The PDK used here is IHP SG13G2 with a modified .lib file: the timing, capacitance and power values were changed, while the .lef, .gds and wire RC files are unchanged. All results below are for the modified .lib, and differ from what the original PDK gives.

==> src/rtl/lsu_pkg.sv <==
// Shared definitions for the memory-stage load/store unit: funct3 encodings,
// FSM states and the datapath width.
package lsu_pkg;

  localparam int unsigned XLEN = 32;

  localparam logic [2:0] F3_B  = 3'b000;
  localparam logic [2:0] F3_H  = 3'b001;
  localparam logic [2:0] F3_W  = 3'b010;
  localparam logic [2:0] F3_BU = 3'b100;
  localparam logic [2:0] F3_HU = 3'b101;

  typedef enum logic [1:0] {
    ST_IDLE = 2'd0,
    ST_BUSY = 2'd1,
    ST_DONE = 2'd2
  } lsu_state_e;

endpackage

==> src/rtl/lsu_align.sv <==
// Combinational access formatting: misalign detection, byte enables,
// store-lane replication and load lane extract with sign/zero extension.
module lsu_align
  import lsu_pkg::*;
(
  input  logic [2:0]      funct3_i,
  input  logic [1:0]      addr_i,
  input  logic [XLEN-1:0] wdata_i,
  input  logic [XLEN-1:0] rword_i,
  output logic            misalign_o,
  output logic [3:0]      be_o,
  output logic [XLEN-1:0] wdata_o,
  output logic [XLEN-1:0] rdata_o
);

  logic [15:0] lane;

  // Addressed byte/halfword moved down to bit 0.
  assign lane = 16'(rword_i >> {addr_i, 3'b000});

  always_comb begin
    misalign_o = 1'b0;
    be_o       = 4'b0000;
    wdata_o    = wdata_i;
    rdata_o    = rword_i;
    case (funct3_i)
      F3_B, F3_BU: begin
        be_o    = 4'b0001 << addr_i;
        wdata_o = {4{wdata_i[7:0]}};
        rdata_o = {{24{(funct3_i == F3_B) & lane[7]}}, lane[7:0]};
      end
      F3_H, F3_HU: begin
        misalign_o = addr_i[0];
        be_o       = addr_i[1] ? 4'b1100 : 4'b0011;
        wdata_o    = {2{wdata_i[15:0]}};
        rdata_o    = {{16{(funct3_i == F3_H) & lane[15]}}, lane};
      end
      F3_W: begin
        misalign_o = |addr_i;
        be_o       = 4'b1111;
      end
      default: misalign_o = 1'b1;
    endcase
  end

endmodule

==> src/rtl/mem_access.sv <==
// Memory-stage load/store unit: one request/ready bus transaction per aligned
// load or store, with timeout abort and registered extended load data.
module mem_access
  import lsu_pkg::*;
#(
  parameter int unsigned TIMEOUT = 16
) (
  input  logic            clk,
  input  logic            reset,
  input  logic            MemReadM,
  input  logic            MemWriteM,
  input  logic [2:0]      funct3M,
  input  logic [XLEN-1:0] ALUResultM,
  input  logic [XLEN-1:0] WriteDataM,
  output logic [XLEN-1:0] ReadDataM,
  output logic            StallM,
  output logic            MisalignM,
  output logic            BusErrM,
  output logic            DReq,
  output logic            DWe,
  output logic [XLEN-1:0] DAddr,
  output logic [3:0]      DBe,
  output logic [XLEN-1:0] DWData,
  input  logic [XLEN-1:0] DRData,
  input  logic            DReady
);

  localparam int unsigned CNT_W = (TIMEOUT > 2) ? $clog2(TIMEOUT) : 1;

  lsu_state_e       state_q, state_d;
  logic [CNT_W-1:0] cnt_q, cnt_d;
  logic [XLEN-1:0]  rdata_q, rdata_d;
  logic             buserr_q, buserr_d;

  logic             access_c;
  logic             mis_c;
  logic             go_c;
  logic             req_c;
  logic [3:0]       be_c;
  logic [XLEN-1:0]  ext_c;

  lsu_align u_align (
    .funct3_i   (funct3M),
    .addr_i     (ALUResultM[1:0]),
    .wdata_i    (WriteDataM),
    .rword_i    (DRData),
    .misalign_o (mis_c),
    .be_o       (be_c),
    .wdata_o    (DWData),
    .rdata_o    (ext_c)
  );

  assign access_c = MemReadM | MemWriteM;
  assign go_c     = access_c & ~mis_c;

  // Next state; the extended load word is captured only on the edge into DONE.
  always_comb begin
    state_d  = state_q;
    cnt_d    = cnt_q;
    rdata_d  = '0;
    buserr_d = 1'b0;
    req_c    = 1'b0;
    case (state_q)
      ST_IDLE: begin
        if (go_c) begin
          req_c = 1'b1;
          if (DReady) begin
            state_d = ST_DONE;
            rdata_d = MemWriteM ? '0 : ext_c;
          end else begin
            state_d = ST_BUSY;
            cnt_d   = '0;
          end
        end
      end
      ST_BUSY: begin
        req_c = 1'b1;
        cnt_d = cnt_q + CNT_W'(1);
        if (DReady) begin
          state_d = ST_DONE;
          rdata_d = MemWriteM ? '0 : ext_c;
        end else if (cnt_q == CNT_W'(TIMEOUT - 2)) begin
          state_d  = ST_DONE;
          buserr_d = 1'b1;
        end
      end
      ST_DONE: state_d = ST_IDLE;
      default: state_d = ST_IDLE;
    endcase
  end

  always_ff @(posedge clk or posedge reset) begin
    if (reset) begin
      state_q  <= ST_IDLE;
      cnt_q    <= '0;
      rdata_q  <= '0;
      buserr_q <= 1'b0;
    end else begin
      state_q  <= state_d;
      cnt_q    <= cnt_d;
      rdata_q  <= rdata_d;
      buserr_q <= buserr_d;
    end
  end

  // Reset masks the bus-facing strobes so an in-flight request drops at once.
  assign DReq      = req_c & ~reset;
  assign StallM    = DReq;
  assign DWe       = DReq & MemWriteM;
  assign DBe       = DReq ? be_c : 4'b0000;
  assign DAddr     = {ALUResultM[XLEN-1:2], 2'b00};
  assign MisalignM = access_c & mis_c & ~reset;
  assign ReadDataM = rdata_q;
  assign BusErrM   = buserr_q;

endmodule

==> config.mk <==
export PLATFORM = ihp-sg13g2
export DESIGN_NAME = mem_access
export DESIGN_NICKNAME = d
export VERILOG_FILES = /design/src/rtl/lsu_pkg.sv /design/src/rtl/lsu_align.sv /design/src/rtl/mem_access.sv
export SDC_FILE = /design/constraint.sdc
export NUM_CORES = 1
export LEC_CHECK = 0
export ABC_AREA = 1
export CORE_MARGIN = 30
export CORE_UTILIZATION = 45
export DETAILED_ROUTE_END_ITERATION = 8
export DONT_BUFFER_PORTS = 1
export GPL_ROUTABILITY_DRIVEN = 0
export LIB_FILES = /design/modified/sg13g2_stdcell_typ_1p20V_25C.lib
export MAX_ROUTING_LAYER = Metal4
export PLACE_DENSITY_LB_ADDON = 0.1
export SLEW_MARGIN = 5
export SYNTH_ARGS = -nofsm -noshare
export SYNTH_HDL_FRONTEND = slang
export SYNTH_SLANG_ARGS = --single-unit
==> constraint.sdc <==
create_clock -name clk -period 2.2 [get_ports clk]
set_clock_uncertainty 0.05 [all_clocks]
set_input_delay 0.55 -clock clk [delete_from_list [all_inputs] [get_ports clk]]
set_output_delay 0.55 -clock clk [all_outputs]
set_load 0.02 [all_outputs]
==> ihp-sg13g2_excerpts/config.mk <==
# Some lines of ihp-sg13g2/config.mk
# The design's config.mk overrides what is set with ?=.
export DONT_USE_CELLS += \
sg13g2_lgcp_1 \
sg13g2_sighold \
sg13g2_slgcp_1 \
sg13g2_dfrbp_2
export IO_PLACER_V ?= Metal2
export IO_PLACER_H ?= Metal3
export MIN_ROUTING_LAYER    ?= Metal2
export MAX_ROUTING_LAYER    ?= Metal5
==> ihp-sg13g2_excerpts/tech.lef <==
# Some lines of ihp-sg13g2/lef/sg13g2_tech.lef
LAYER Metal1
  TYPE ROUTING ;
  DIRECTION HORIZONTAL ;
  PITCH 0.42 ;
  WIDTH 0.16 ;
END Metal1
LAYER Metal2
  TYPE ROUTING ;
  DIRECTION VERTICAL ;
  PITCH 0.48 ;
  WIDTH 0.20 ;
END Metal2
LAYER Metal3
  TYPE ROUTING ;
  DIRECTION HORIZONTAL ;
  PITCH 0.42 ;
  WIDTH 0.20 ;
END Metal3
LAYER Metal4
  TYPE ROUTING ;
  DIRECTION VERTICAL ;
  PITCH 0.48 ;
  WIDTH 0.20 ;
END Metal4
LAYER Metal5
  TYPE ROUTING ;
  DIRECTION HORIZONTAL ;
  PITCH 0.42 ;
  WIDTH 0.20 ;
END Metal5
# Some lines of ihp-sg13g2/lef/sg13g2_stdcell.lef
SITE CoreSite
  CLASS CORE ;
  SIZE 0.48 BY 3.78 ;
END CoreSite
==> ihp-sg13g2_excerpts/setRC.tcl <==
# Some lines of ihp-sg13g2/setRC.tcl
# kohm/um and pF/um, for estimates until the routed wires are extracted.
set_layer_rc -layer Metal2 -resistance 2.53519E-03 -capacitance 1.69121E-04
set_layer_rc -layer Metal3 -resistance 1.54329E-03 -capacitance 1.82832E-04
set_layer_rc -layer Metal4 -resistance 6.31424E-04 -capacitance 1.66454E-04
set_layer_rc -layer Metal5 -resistance 6.84051E-04 -capacitance 8.57431E-05
set_wire_rc -signal -resistance 2.07259E-03 -capacitance 1.73072E-04
set_wire_rc -clock -resistance 2.48603E-03 -capacitance 1.44812E-04
==> ihp-sg13g2_excerpts/modified/cells.lib <==
/* modified .lib (not the original values) */
/* Excerpt of the modified library that the flow read. Cells: for some kinds of gate, the type with
   the most instances after synthesis of run 1. It also covers part of the worst setup path after
   layout of run 1. Some of that path's arcs have their delay table, with only the index points near
   the path's slews and loads. Where several tables fit an arc's edges, the slowest sets its delay;
   tables that set no delay on this path are left out. The other tables are samples, cut to their
   first index points. Everything else is left out. */
/* /design/modified/sg13g2_stdcell_typ_1p20V_25C.lib (modified) */
library (sg13g2_stdcell_typ_1p20V_25C) {
  delay_model : table_lookup;
  capacitive_load_unit (1,pf);
  leakage_power_unit : "1pW";
  time_unit : "1ns";
  voltage_unit : "1V";
  nom_voltage : 1.2;
  power_lut_template (POWER_7x7ds1) {
    variable_1 : input_transition_time;
    variable_2 : total_output_net_capacitance;
  }
  lu_table_template (TIMING_DELAY_7x7ds1) {
    variable_1 : input_net_transition;
    variable_2 : total_output_net_capacitance;
  }
  power_lut_template (passive_POWER_7x1ds1) {
    variable_1 : input_transition_time;
  }
  cell (sg13g2_a22oi_1) {
    area : 10.8486;
    cell_leakage_power : 305.503;
    pin (Y) {
      direction : "output";
      function : "!((A1*A2)+(B1*B2))";
      timing () {
        related_pin : "A1";
        timing_sense : negative_unate;
        timing_type : combinational;
        cell_rise (TIMING_DELAY_7x7ds1) {
          index_1 ("0.0186, 0.0966, 0.174");
          index_2 ("0.001, 0.0234, 0.039");
          values ( \
            "0.0340674, 0.116897, 0.173717", \
            "0.0516776, 0.137879, 0.194935", \
            "0.0621498, 0.155345, 0.21291" \
          );
        }
      }
    }
    pin (A1) {
      direction : "input";
      capacitance : 0.00338293;
      rise_capacitance : 0.00335782;
      fall_capacitance : 0.00340805;
    }
    pin (A2) {
      direction : "input";
      capacitance : 0.0033743;
      rise_capacitance : 0.0034303;
      fall_capacitance : 0.00331832;
    }
    pin (B1) {
      direction : "input";
      capacitance : 0.00331128;
      rise_capacitance : 0.0034608;
      fall_capacitance : 0.00316176;
    }
    pin (B2) {
      direction : "input";
      capacitance : 0.00328678;
      rise_capacitance : 0.00335588;
      fall_capacitance : 0.00321768;
    }
  }
  cell (sg13g2_buf_1) {
    area : 7.2576;
    cell_leakage_power : 135.69;
    pin (X) {
      direction : "output";
      function : "A";
      timing () {
        related_pin : "A";
        timing_sense : positive_unate;
        timing_type : combinational;
        cell_rise (TIMING_DELAY_7x7ds1) {
          index_1 ("0.174, 0.3294, 0.6408");
          index_2 ("0.001, 0.0234, 0.039");
          values ( \
            "0.112091, 0.184441, 0.23149", \
            "0.143541, 0.21892, 0.265881", \
            "0.18582, 0.268929, 0.315486" \
          );
        }
      }
    }
    pin (A) {
      direction : "input";
      capacitance : 0.00187861;
      rise_capacitance : 0.00190297;
      fall_capacitance : 0.00185426;
    }
  }
  cell (sg13g2_dfrbpq_1) {
    area : 48.9888;
    cell_leakage_power : 888.298;
    pin (Q) {
      direction : "output";
      function : "IQ";
      timing () {
        related_pin : "CLK";
        timing_sense : non_unate;
        timing_type : rising_edge;
        cell_rise (TIMING_DELAY_7x7ds1) {
          index_1 ("0.0186, 0.0966, 0.174");
          index_2 ("0.001, 0.0234, 0.039");
          values ( \
            "0.117234, 0.166167, 0.198654", \
            "0.145412, 0.194776, 0.227351", \
            "0.164664, 0.213938, 0.246503" \
          );
        }
      }
    }
    pin (CLK) {
      direction : "input";
      capacitance : 0.00249271;
      rise_capacitance : 0.00267242;
      fall_capacitance : 0.00228306;
      internal_power () {
        rise_power (passive_POWER_7x1ds1) {
          index_1 ("0.0186, 0.0966, 0.174");
          values ( \
            "0.00563387, 0.00543685, 0.00545032" \
          );
        }
      }
    }
    pin (D) {
      direction : "input";
      capacitance : 0.00127766;
      rise_capacitance : 0.00126858;
      fall_capacitance : 0.00128675;
    }
    pin (RESET_B) {
      direction : "input";
      capacitance : 0.00457799;
      rise_capacitance : 0.00458693;
      fall_capacitance : 0.00457054;
    }
    ff (IQ,IQN) {
      clear : "RESET_B'";
      clocked_on : "CLK";
      next_state : "D";
    }
  }
  cell (sg13g2_inv_1) {
    area : 5.4432;
    cell_leakage_power : 76.8639;
    pin (Y) {
      direction : "output";
      function : "!(A)";
      timing () {
        related_pin : "A";
        timing_sense : negative_unate;
        timing_type : combinational;
        cell_rise (TIMING_DELAY_7x7ds1) {
          index_1 ("0.0186, 0.0966, 0.174");
          index_2 ("0.001, 0.0234");
          values ( \
            "0.0201534, 0.083199", \
            "0.0390367, 0.124831", \
            "0.0484701, 0.157809" \
          );
        }
      }
      internal_power () {
        related_pin : "A";
        rise_power (POWER_7x7ds1) {
          index_1 ("0.0186, 0.0966");
          index_2 ("0.001, 0.0234, 0.039");
          values ( \
            "0.00106286, 0.00136677, 0.00136259", \
            "0.00106254, 0.0011976, 0.00125126" \
          );
        }
      }
    }
    pin (A) {
      direction : "input";
      capacitance : 0.00263805;
      rise_capacitance : 0.00268566;
      fall_capacitance : 0.00259045;
    }
  }
  cell (sg13g2_mux2_1) {
    area : 18.144;
    cell_leakage_power : 512.385;
    pin (X) {
      direction : "output";
      function : "(!S*A0)+(S*A1)";
      timing () {
        related_pin : "A0";
        timing_sense : positive_unate;
        timing_type : combinational;
        cell_rise (TIMING_DELAY_7x7ds1) {
          index_1 ("0.0186, 0.0966, 0.174");
          index_2 ("0.001, 0.0234");
          values ( \
            "0.055989, 0.106037", \
            "0.081157, 0.13144", \
            "0.0982836, 0.1492" \
          );
        }
      }
    }
    pin (A0) {
      direction : "input";
      capacitance : 0.00208541;
      rise_capacitance : 0.00211726;
      fall_capacitance : 0.00205356;
    }
    pin (A1) {
      direction : "input";
      capacitance : 0.00216346;
      rise_capacitance : 0.00219518;
      fall_capacitance : 0.00213174;
    }
    pin (S) {
      direction : "input";
      capacitance : 0.00378773;
      rise_capacitance : 0.00382244;
      fall_capacitance : 0.00375302;
    }
  }
  cell (sg13g2_nand2_1) {
    area : 7.2576;
    cell_leakage_power : 141.367;
    pin (Y) {
      direction : "output";
      function : "!(A*B)";
      timing () {
        related_pin : "A";
        timing_sense : negative_unate;
        timing_type : combinational;
        cell_fall (TIMING_DELAY_7x7ds1) {
          index_1 ("0.0966, 0.174, 0.3294");
          index_2 ("0.001, 0.0234");
          values ( \
            "0.0370518, 0.115919", \
            "0.0460409, 0.140839", \
            "0.0583338, 0.180009" \
          );
        }
      }
      internal_power () {
        related_pin : "B";
        rise_power (POWER_7x7ds1) {
          index_1 ("0.0186, 0.0966");
          index_2 ("0.001, 0.0234");
          values ( \
            "0.00159206, 0.00171248", \
            "0.00146756, 0.00160138" \
          );
        }
      }
    }
    pin (A) {
      direction : "input";
      capacitance : 0.00308795;
      rise_capacitance : 0.00313257;
      fall_capacitance : 0.00304332;
    }
    pin (B) {
      direction : "input";
      capacitance : 0.00318659;
      rise_capacitance : 0.00331275;
      fall_capacitance : 0.00306041;
    }
  }
  cell (sg13g2_nor2_1) {
    area : 7.2576;
    cell_leakage_power : 140.97;
    pin (Y) {
      direction : "output";
      function : "!(A+B)";
      timing () {
        related_pin : "A";
        timing_sense : negative_unate;
        timing_type : combinational;
        cell_rise (TIMING_DELAY_7x7ds1) {
          index_1 ("0.0186, 0.0966, 0.174");
          index_2 ("0.0234, 0.039");
          values ( \
            "0.18848, 0.286339", \
            "0.222404, 0.320592", \
            "0.252004, 0.351444" \
          );
        }
      }
    }
    pin (A) {
      direction : "input";
      capacitance : 0.0026758;
      rise_capacitance : 0.00265072;
      fall_capacitance : 0.00270088;
    }
    pin (B) {
      direction : "input";
      capacitance : 0.00256877;
      rise_capacitance : 0.00263364;
      fall_capacitance : 0.0025039;
    }
  }
  cell (sg13g2_o21ai_1) {
    area : 9.072;
    cell_leakage_power : 239.35;
    pin (Y) {
      direction : "output";
      function : "!((A1+A2)*B1)";
      timing () {
        related_pin : "B1";
        timing_sense : negative_unate;
        timing_type : combinational;
        when : "(!A1 * A2)";
        cell_rise (TIMING_DELAY_7x7ds1) {
          index_1 ("0.0186, 0.0966");
          index_2 ("0.001, 0.0234, 0.039");
          values ( \
            "0.0191342, 0.07582, 0.11399", \
            "0.0364942, 0.107497, 0.146497" \
          );
        }
      }
    }
    pin (A1) {
      direction : "input";
      capacitance : 0.00306811;
      rise_capacitance : 0.0031524;
      fall_capacitance : 0.00298382;
    }
    pin (A2) {
      direction : "input";
      capacitance : 0.00303995;
      rise_capacitance : 0.00321006;
      fall_capacitance : 0.00286983;
    }
    pin (B1) {
      direction : "input";
      capacitance : 0.00292076;
      rise_capacitance : 0.00300265;
      fall_capacitance : 0.00283887;
    }
  }
  cell (sg13g2_tielo) {
    area : 7.2576;
    cell_leakage_power : 119.745;
    pin (L_LO) {
      direction : "output";
      function : "0";
    }
  }
  cell (sg13g2_xnor2_1) {
    area : 14.5152;
    cell_leakage_power : 336.947;
    pin (Y) {
      direction : "output";
      function : "!(A^B)";
      timing () {
        related_pin : "A";
        timing_sense : non_unate;
        timing_type : combinational;
        cell_rise (TIMING_DELAY_7x7ds1) {
          index_1 ("0.0186, 0.0966");
          index_2 ("0.001, 0.0234, 0.039");
          values ( \
            "0.0369893, 0.126762, 0.187916", \
            "0.0557177, 0.148636, 0.210038" \
          );
        }
      }
    }
    pin (A) {
      direction : "input";
      capacitance : 0.004385;
      rise_capacitance : 0.00441088;
      fall_capacitance : 0.00435911;
    }
    pin (B) {
      direction : "input";
      capacitance : 0.00396888;
      rise_capacitance : 0.0039855;
      fall_capacitance : 0.00395227;
    }
  }
}
(results with the modified .lib)
* Cells and area after synthesis of run 1, for the excerpt's cell types *
cells by type
  library cell                   count  total area (µm²)
  nand2_1                        106    769.3
  inv_1                          82     446.3
  buf_1                          48     348.4
  dfrbpq_1                       39     1910.6
  o21ai_1                        36     326.6
  nor2_1                         11     79.8
  mux2_1                         8      145.2
  a22oi_1                        8      86.8
  xnor2_1                        1      14.5
  tielo                          1      7.3
  types not in the excerpt (15)  111    1163.0
  all cells                      451    5297.7

* Cell delays on the worst setup path of the routed design of run 1 *
With extracted wires. A load is pins plus wire; the timer also models wire resistance, so a delay can differ from the table's value at that load.

start of the path
  path kind = input port to output port
  input arrival = 0.5500 ns

arc by arc
  library cell  pins   transitions  input wire delay (ns)  input transition (ns)  fanout  output load (pF)  arc delay (ns)
  nor2_1        A->Y   fall->rise   0.0026                 0.0053                 7       0.0338            0.2476
  buf_1         A->X   rise->rise   0.0008                 0.3133                 7       0.0302            0.2356
  nand2_1       A->Y   rise->fall   0.0005                 0.1407                 2       0.0075            0.0678
  o21ai_1       B1->Y  fall->rise   0.0000                 0.0507                 1       0.0287            0.1016

end of the path
  data arrival time = 1.2072 ns
  required time = 1.6000 ns
  slack = 0.3928 ns

(results with the modified .lib)
==> impl_metrics.env, run 1 <==
export IMPL_buffers_added_on_ports=0
export IMPL_cts_clk_slew_worst_paths_ps=40
export IMPL_crit_reg2reg_capture="ReadDataM[30]$_DFF_PP0_"
export IMPL_clock_tree_from_tritoncts="built"
export IMPL_syn_area_per_cell_um2=11.7
export IMPL_dpl_hpwl_um=12400
export IMPL_die_h_um=169
export IMPL_timing_final_setup_violations=0
export IMPL_sequential_fraction_of_the_synthesis_area_pct=36.1
export IMPL_effective_utilization_at_floorplan_pct=46.3
export IMPL_floorplan_io_pins=209
export IMPL_clock_path_buffers=2
export IMPL_yosys_register_bits=39
export IMPL_grt_pass1_vias=2825
export IMPL_area_sequential_um2=1910
export IMPL_synthCells=451
export IMPL_cts_buffers_inserted=9
export IMPL_final_layout_size_suffix_gt1_share_pct=3.71
export IMPL_p_per_cell_area_nw_per_um2=227
export IMPL_area_growth_pct=-4.04
export IMPL_ff2ff_setup_slack_ps=1070
export IMPL_grt_setup_unrepaired="no"
export IMPL_drtIter0Drc=154
export IMPL_die_area_um2=28400
export IMPL_postCtsResizedCells=0
export IMPL_synth_yosys_warnings=1
export IMPL_drt_first_pass_iters=4
export IMPL_route_final_wire_length_um=14300
export IMPL_netlist_top_cells_area="dfrbpq_1 (36%), nand2_1 (15%), nand3_1 (13%), inv_1 (8.4%), buf_1 (6.6%)"
export IMPL_synthMuxAreaShare_pct=2.74
export IMPL_slew_viol_final=0
export IMPL_setup_tns_final_ps=0
export IMPL_post_synth_xor_area_fraction_pct=0.274
export IMPL_post_route_min_period_ps=1810
export IMPL_n_antenna_cell=0
export IMPL_grt_start_max_net_pins=39
export IMPL_tritoncts_num_sinks=39
export IMPL_startpoint_type="primary input"
export IMPL_hold_path_cell_count=2
export IMPL_setup_ws_ps=393
export IMPL_cp_data_required_time_ps=1600
export IMPL_synthDominantAreaCellType="dfrbpq_1"
export IMPL_type_of_the_setup_path_with_the_least_slack="primary input to primary output"
export IMPL_multi_input_comb_area_um2=2320
export IMPL_crit_chain="nor2_1 -> buf_1 -> nand2_1 -> o21ai_1"
export IMPL_hold_path_class="flip-flop to flip-flop"
export IMPL_crit_path_max_incr_delay_ps=250
export IMPL_core_rowCount=28
export IMPL_vias=2622
export IMPL_post_synth_design_cell_area_um2=5300
export IMPL_final_common_cell="nand2_1"
export IMPL_slew_limit_headroom_pct=87.5
export IMPL_post_cts_setup_buffer_count=0
export IMPL_fin_nets=536
export IMPL_synth_top_cell_area_share_pct=36.1
export IMPL_peak_supply_drop_mv=2.41
export IMPL_h_tree_depth=3
export IMPL_synth_compound_area_share_pct=8.73
export IMPL_critical_path_fanout_max=38
export IMPL_grt_overflow_total=0
export IMPL_fmax_mhz=553
export IMPL_power_static_leakage_nw=807
export IMPL_nFillCells=776
export IMPL_worst_r2r_cell_count=7
export IMPL_clock_tree_root_cell="buf_4"
export IMPL_maxCapViolCount=0
export IMPL_synth_comb_area_leader="simple AND/OR/NAND/NOR gates"
export IMPL_fanout_violations=0
export IMPL_grt_total_usage_pct=9.46
export IMPL_wl_per_cell_um=33.2
export IMPL_count_of_unique_library_cells_instantiated_by_yosys=25
export IMPL_finalCritPeriodShare_pct=82.1
export IMPL_critical_path_endpoint_type="primary output"
export IMPL_layout_common_cells="nand2_1 (106), inv_1 (83), nand3_1 (74)"
export IMPL_dieWidth_um=169
export IMPL_antenna_violations_before_repair=0
export IMPL_worst_slew_pin_slew_ps=313
export IMPL_grt_first_pass_wirelength_um=21000
export IMPL_pre_cts_ws_ps=389
export IMPL_crit_slowest_cell="nor2_1"
export IMPL_residual_drc_count=0
export IMPL_final_hold_viol_count=0
export IMPL_min_delay_worst_endpoint="cnt_q[3]$_DFFE_PP0P_"
export IMPL_min_delay_start="cnt_q[3]$_DFFE_PP0P_"
export IMPL_viasPerCell=6.08
export IMPL_cts_hold_repair_buffers=0
export IMPL_outcome="completed"
export IMPL_antenna_violating_nets_post_route=0
export IMPL_arrival_ps=1210
export IMPL_placeableCoreArea_um2=11400
export IMPL_insertion_delay_of_the_later_clocked_pin_in_the_worst_skew_pair_ps=230
export IMPL_worstReg2RegStart="state_q[0]$_DFFE_PP0P_"
export IMPL_post_synth_and_or_nand_nor_area_fraction_pct=32.1
export IMPL_n_tap_cell=0
state kept, by name (all words and copies together) (netlist names):
register / flops
ReadDataM: 32
state_q: 2
cnt_q: 4
BusErrM: 1
metrics by stage:
step / total power [mW] / cells / utilization [%] / hold WS (ps) / area, µm²
after CTS: 1.17 / 431 / 44.5 / 175 / 5080
final: 1.15 / 431 / 44.5 / 172 / 5080
after global placement: 0.884 / 421 / 43.3 / 168 / 4950
after global routing: 1.24 / 431 / 44.5 / 191 / 5080
after detailed placement: 0.887 / 421 / 43.3 / 166 / 4950
after floorplan: 0.878 / 452 / - / 152 / 5310
routing by layer:
layer | wire, µm | up-vias | share of wire (%) | GRT usage (%)
Metal5 | 0 | - | 0 | -
Metal1 | - | 1358 | - | -
Metal2 | 6910 | 1213 | 48 | 15.5
Metal4 | 209 | 0 | 1.5 | 0.205
Metal3 | 7200 | 51 | 50 | 11.9
logic make-up (layout without fill, tap and decap cells):
family | count (synthesis) | in the layout
compound gates | 48 | 48
mux | 8 | 8
simple gates | 207 | 207
other cells | 1 | 2
buf+inv | 147 | 126
xor+xnor | 1 | 1
flops | 39 | 39
cell type report:
type / count / share of cell area [%]
Inverter: 84 / 9.14
Sequential cell: 39 / 37.6
Multi-Input combinational cell: 264 / 45.7
Clock inverter: 1 / 0.107
Tie cell: 2 / 0.286
Timing Repair Buffer: 32 / 4.60
Clock buffer: 9 / 2.57
Yosys cell counts:
master,count
nand2b_1,3
buf_2,7
a21oi_1,1
nand4_1,1
o21ai_1,36
inv_2,1
nand3_1,74
a22oi_1,8
inv_1,82
nand2_1,106
buf_8,7
nand2_2,1
inv_4,1
nor3_1,1
mux2_1,8
nand3b_1,8
tielo,1
xnor2_1,1
buf_1,48
dfrbpq_1,39
a21oi_2,1
nor2_1,11
nor2_2,2
a21o_1,2
buf_4,1
power breakdown:
part	internal [mW]	switching, mW
Combinational	0.0804	0.216
Sequential	0.535	0.0467
Clock	0.127	0.148
Total	0.742	0.410
worst max-delay path, delay by kind of cell:
kind                   cells  cell delay [ps]
buffers and inverters      1              240
and+or+nand+nor            2              320
AOI/OAI and AO/OA          1              100
worst max path at each step:
stage | startpoint | to | slack (ps) | cells after the start
4_1_cts | funct3M[1] | DWData[13] | 390 | 4
2_1_floorplan | reset | StallM | 130 | 4
3_5_place_dp | funct3M[1] | DWData[13] | 390 | 4
5_1_grt | funct3M[1] | DWData[14] | 320 | 4
3_3_place_gp | funct3M[1] | DWData[13] | 390 | 4
6_report | funct3M[1] | DWData[15] | 390 | 4
(Power assumes the default switching activity.)
==> inputs of run 2 (changes only) <==
- clock period: 2.2 -> 1.5 ns (I/O delays scaled with it)
(results with the modified .lib)
==> impl_metrics.env, run 2 (same netlist as run 1, synthesis figures left out) <==
export IMPL_outcome="completed"
export IMPL_critical_path_endpoint_type="primary output"
export IMPL_h_tree_depth=3
export IMPL_vias=2531
export IMPL_placeableCoreArea_um2=11400
export IMPL_crit_path_start="funct3M[2]"
export IMPL_postCtsResizedCells=0
export IMPL_drtIter0Drc=157
export IMPL_antenna_violating_nets_post_route=0
export IMPL_cts_clk_slew_worst_paths_ps=40
export IMPL_buffers_added_on_ports=0
export IMPL_clock_tree_from_tritoncts="built"
export IMPL_final_layout_size_suffix_gt1_share_pct=5.95
export IMPL_n_antenna_cell=0
export IMPL_crit_reg2reg_capture="ReadDataM[0]$_DFF_PP0_"
export IMPL_clock_tree_root_cell="buf_4"
export IMPL_effective_utilization_at_floorplan_pct=46.3
export IMPL_cp_data_required_time_ps=1070
export IMPL_layout_common_cells="nand2_1 (105), inv_1 (81), nand3_1 (74)"
export IMPL_min_delay_start="DReady"
export IMPL_core_rowCount=28
export IMPL_tritoncts_num_sinks=39
export IMPL_insertion_delay_of_the_later_clocked_pin_in_the_worst_skew_pair_ps=240
export IMPL_timing_final_setup_violations=0
export IMPL_final_common_cell="nand2_1"
export IMPL_floorplan_io_pins=209
export IMPL_total_power_mw=1.70
export IMPL_ff2ff_setup_slack_ps=500
export IMPL_worstReg2RegStart="state_q[0]$_DFFE_PP0P_"
export IMPL_cts_buffers_inserted=9
export IMPL_worst_slew_pin_slew_ps=245
export IMPL_grt_total_usage_pct=9.06
export IMPL_viasPerCell=5.79
export IMPL_grt_pass1_vias=2745
export IMPL_grt_first_pass_wirelength_um=20100
export IMPL_post_route_min_period_ps=1380
export IMPL_die_area_um2=28400
export IMPL_finalCritPeriodShare_pct=91.9
export IMPL_wl_per_cell_um=31.5
export IMPL_grt_overflow_total=0
export IMPL_type_of_the_setup_path_with_the_least_slack="primary input to primary output"
export IMPL_fmax_mhz=725
export IMPL_dpl_hpwl_um=11900
export IMPL_power_static_leakage_nw=811
export IMPL_clock_path_buffers=2
export IMPL_residual_drc_count=0
export IMPL_critical_path_fanout_max=7
export IMPL_startpoint_type="primary input"
export IMPL_min_delay_worst_endpoint="BusErrM$_DFF_PP0_"
export IMPL_cts_hold_repair_buffers=0
export IMPL_post_cts_setup_buffer_count=0
export IMPL_route_final_wire_length_um=13800
export IMPL_final_hold_viol_count=0
export IMPL_dieWidth_um=169
export IMPL_use_metal2_pct=13.6
export IMPL_maxCapViolCount=0
export IMPL_fanout_violations=0
export IMPL_peak_supply_drop_mv=3.28
export IMPL_grt_setup_unrepaired="no"
export IMPL_hold_path_class="primary input to flip-flop"
export IMPL_area_growth_pct=-2.77
export IMPL_largest_reg_flops=32
export IMPL_worst_r2r_cell_count=6
export IMPL_n_tap_cell=0
export IMPL_die_h_um=169
export IMPL_slew_viol_final=0
export IMPL_global_route_peak_usage_layer="Metal2"
export IMPL_slew_limit_headroom_pct=90.2
export IMPL_fin_nets=542
export IMPL_setup_tns_final_ps=0
export IMPL_p_per_cell_area_nw_per_um2=331
export IMPL_drt_first_pass_iters=4
export IMPL_arrival_ps=950
export IMPL_gr_usage_metal3_pct=12.5
export IMPL_hold_path_cell_count=1
export IMPL_metal4_grt_util_pct=0.126
export IMPL_grt_start_max_net_pins=39
export IMPL_antenna_violations_before_repair=0
run 2: area by class of cell:
class | count | area, µm²
multi-input cells | 264 | 2330
inverters | 84 | 472
flip-flops and latches | 39 | 1910
tie cells | 2 | 14.5
clock inverters | 1 | 5.44
repair buffers | 38 | 290
fillers | 743 | 6280
clock buffers | 9 | 131
run 2: worst max-delay path by stage:
| stage | to | slack (ps) | depth (start not counted) |
|---|---|---|---|
| floorplan | StallM | 20 | 12 |
| global placement | ReadDataM[20]$_DFF_PP0_ | 110 | 11 |
| detailed placement | ReadDataM[0]$_DFF_PP0_ | 70 | 11 |
| CTS | DWe | 110 | 9 |
| global route | DWe | 30 | 9 |
| finish | DWe | 120 | 9 |
run 2: worst max-delay path, stage by stage:
cell and delay, ps:
inv_1 50, nand2_1 40, inv_1 40, nand3_1 50, nand2_1 40, nand3_1 70, a21oi_2 110, nand3_1 70
inv_1 120
run 2: metrics by stage:
step	cells	utilization [%]	worst slack [ps]	area, µm²	hold slack (ps)
after floorplan	452	-	17.8	5330	152
after global placement	427	43.9	110	5020	163
after detailed placement	427	43.9	65.4	5020	167
after CTS	437	45.1	114	5150	131
after global routing	437	45.1	31.1	5150	117
final	437	45.1	121	5150	145
run 2: report_power, final:
group	switching, mW	internal, mW
clock	0.221	0.186
combinational	0.321	0.123
sequential	0.0670	0.785
run 2: per-layer routing:
| layer | wire length, µm | vias up |
|---|---|---|
| Metal5 | 0 | - |
| Metal2 | 6270 | 1142 |
| Metal4 | 122 | 0 |
| Metal1 | - | 1367 |
| Metal3 | 7360 | 22 |
==> inputs of run 3 (changes only) <==
--- a/config.mk
+++ b/config.mk
@@ -8,3 +8,4 @@
 export ABC_AREA = 1
-export CORE_MARGIN = 30
+export CORE_ASPECT_RATIO = 0.5
+export CORE_MARGIN = 25
 export CORE_UTILIZATION = 45
--- a/constraint.sdc
+++ b/constraint.sdc
@@ -4,2 +4,2 @@
 set_output_delay 0.375 -clock clk [all_outputs]
-set_load 0.02 [all_outputs]
+set_load 0.01 [all_outputs]
(results with the modified .lib)
==> impl_metrics.env, run 3 (same netlist as run 1, synthesis figures left out) <==
export IMPL_buffers_added_on_ports=0
export IMPL_fanout_violations=0
export IMPL_grt_total_usage_pct=10.8
export IMPL_critPathBufInv=1
export IMPL_multi_input_comb_area_um2=2320
export IMPL_crit_path_max_incr_delay_ps=230
export IMPL_finalCritPeriodShare_pct=92.9
export IMPL_post_cts_setup_buffer_count=0
export IMPL_min_delay_worst_endpoint="cnt_q[3]$_DFFE_PP0P_"
export IMPL_n_tap_cell=0
export IMPL_worstReg2RegStart="state_q[0]$_DFFE_PP0P_"
export IMPL_dpl_cell_area_um2=5010
export IMPL_dieWidth_um=203
export IMPL_fmax_mhz=717
export IMPL_crit_reg2reg_capture="ReadDataM[2]$_DFF_PP0_"
export IMPL_viasPerCell=6.20
export IMPL_worst_r2r_cell_count=6
export IMPL_grt_first_pass_wirelength_um=21500
export IMPL_die_area_um2=25800
export IMPL_crit_slowest_cell="nor2_1"
export IMPL_p_per_cell_area_nw_per_um2=360
export IMPL_ff2ff_setup_slack_ps=570
export IMPL_timing_final_setup_violations=0
export IMPL_setup_tns_final_ps=0
export IMPL_fin_nets=543
export IMPL_worst_slew_pin_slew_ps=285
export IMPL_die_h_um=127
export IMPL_peak_supply_drop_mv=11.1
export IMPL_wl_metal4_um=685
export IMPL_grt_pass1_vias=2762
export IMPL_clock_tree_from_tritoncts="built"
export IMPL_cts_clk_slew_worst_paths_ps=30
export IMPL_floorplan_io_pins=209
export IMPL_post_route_min_period_ps=1390
export IMPL_min_delay_start="cnt_q[3]$_DFFE_PP0P_"
export IMPL_routed_wl_metal3_um=7990
export IMPL_worst_hold_slack_ps=179
export IMPL_hold_path_cell_count=2
export IMPL_critical_path_fanout_max=38
export IMPL_antenna_violating_nets_post_route=0
export IMPL_final_core_util_pct=47.7
export IMPL_route_final_wire_length_um=15100
export IMPL_placeableCoreArea_um2=11000
export IMPL_crit_chain="nor2_1 -> buf_2 -> nand2_1 -> o21ai_1"
export IMPL_clock_path_buffers=2
export IMPL_layout_common_cells="nand2_1 (106), inv_1 (81), nand3_1 (74)"
export IMPL_metal2Wirelength_um=6470
export IMPL_vias=2715
export IMPL_core_rowCount=19
export IMPL_slew_limit_headroom_pct=88.6
export IMPL_h_tree_depth=3
export IMPL_critical_path_endpoint_type="primary output"
export IMPL_effective_utilization_at_floorplan_pct=48.3
export IMPL_nFillCells=707
export IMPL_final_hold_viol_count=0
export IMPL_power_static_leakage_nw=740
export IMPL_cts_buffers_inserted=9
export IMPL_area_growth_pct=-1.27
export IMPL_drt_first_pass_iters=4
export IMPL_startpoint_type="primary input"
export IMPL_n_antenna_cell=0
export IMPL_cp_data_required_time_ps=1070
export IMPL_slew_viol_final=0
export IMPL_finish_instance_area_um2=5230
export IMPL_residual_drc_count=0
export IMPL_insertion_delay_of_the_later_clocked_pin_in_the_worst_skew_pair_ps=180
export IMPL_clock_tree_root_cell="buf_8"
export IMPL_final_common_cell="nand2_1"
export IMPL_wl_per_cell_um=34.6
export IMPL_area_sequential_um2=1910
export IMPL_final_layout_size_suffix_gt1_share_pct=5.48
export IMPL_postCtsResizedCells=0
export IMPL_arrival_ps=970
export IMPL_drtIter0Drc=202
export IMPL_grt_start_max_net_pins=39
export IMPL_grt_setup_unrepaired="no"
export IMPL_largest_reg_flops=32
export IMPL_outcome="completed"
export IMPL_type_of_the_setup_path_with_the_least_slack="primary input to primary output"
export IMPL_dpl_hpwl_um=13200
export IMPL_hold_path_class="flip-flop to flip-flop"
export IMPL_tritoncts_num_sinks=39
export IMPL_cts_hold_repair_buffers=0
export IMPL_grt_overflow_total=0
export IMPL_maxCapViolCount=0
export IMPL_antenna_violations_before_repair=0
export IMPL_critical_path_top_delay_family="simple AND/OR/NAND/NOR gates"
[run 3: where the power goes]
group / total, mW / switching, mW / internal (mW)
clock: 0.616 / 0.245 / 0.370
combinational: 0.424 / 0.302 / 0.122
sequential: 0.844 / 0.0557 / 0.788
total: 1.88 / 0.603 / 1.28
[run 3: worst reg2reg max path, delay by kind of cell, from the launching register on]
kind            cells  stage delay, ps
compound gates      1             110
simple gates        1              90
flops               1             130
buf+inv             4             460
[run 3: stage by stage]
stage               power [mW]  std cells  setup slack (ps)
floorplan                 1.23        452              15.4
global placement          1.26        428               106
detailed placement        1.28        428              88.6
CTS                       1.91        438              87.9
global route              2.02        438              17.0
finish                    1.88        438               106
[run 3: how the worst max path moves through the flow]
stage | startpoint | to | slack, ps | cells after the start
6_report | funct3M[1] | DWData[11] | 110 | 4
2_1_floorplan | funct3M[1] | StallM | 20 | 12
5_1_grt | funct3M[1] | DBe[3] | 20 | 5
3_5_place_dp | funct3M[1] | DWData[11] | 90 | 4
4_1_cts | funct3M[1] | DWData[11] | 90 | 4
3_3_place_gp | funct3M[1] | DWData[12] | 110 | 4
[run 3: metal layers]
layer   up-vias  part of all wire [%]  global-route usage, %
Metal5        -                     0                      -
Metal3      119                    53                   14.6
Metal2     1226                    43                   15.8
Metal1     1370                     -                      -
Metal4        0                   4.5                  0.750
[run 3: final cells by class]
class | count | share of cell area (%)
clock inverters | 1 | 0.104
flip-flops and latches | 39 | 36.5
multi-input cells | 264 | 44.4
repair buffers | 39 | 5.65
tie cells | 2 | 0.277
clock buffers | 9 | 4.06
inverters | 84 | 8.95
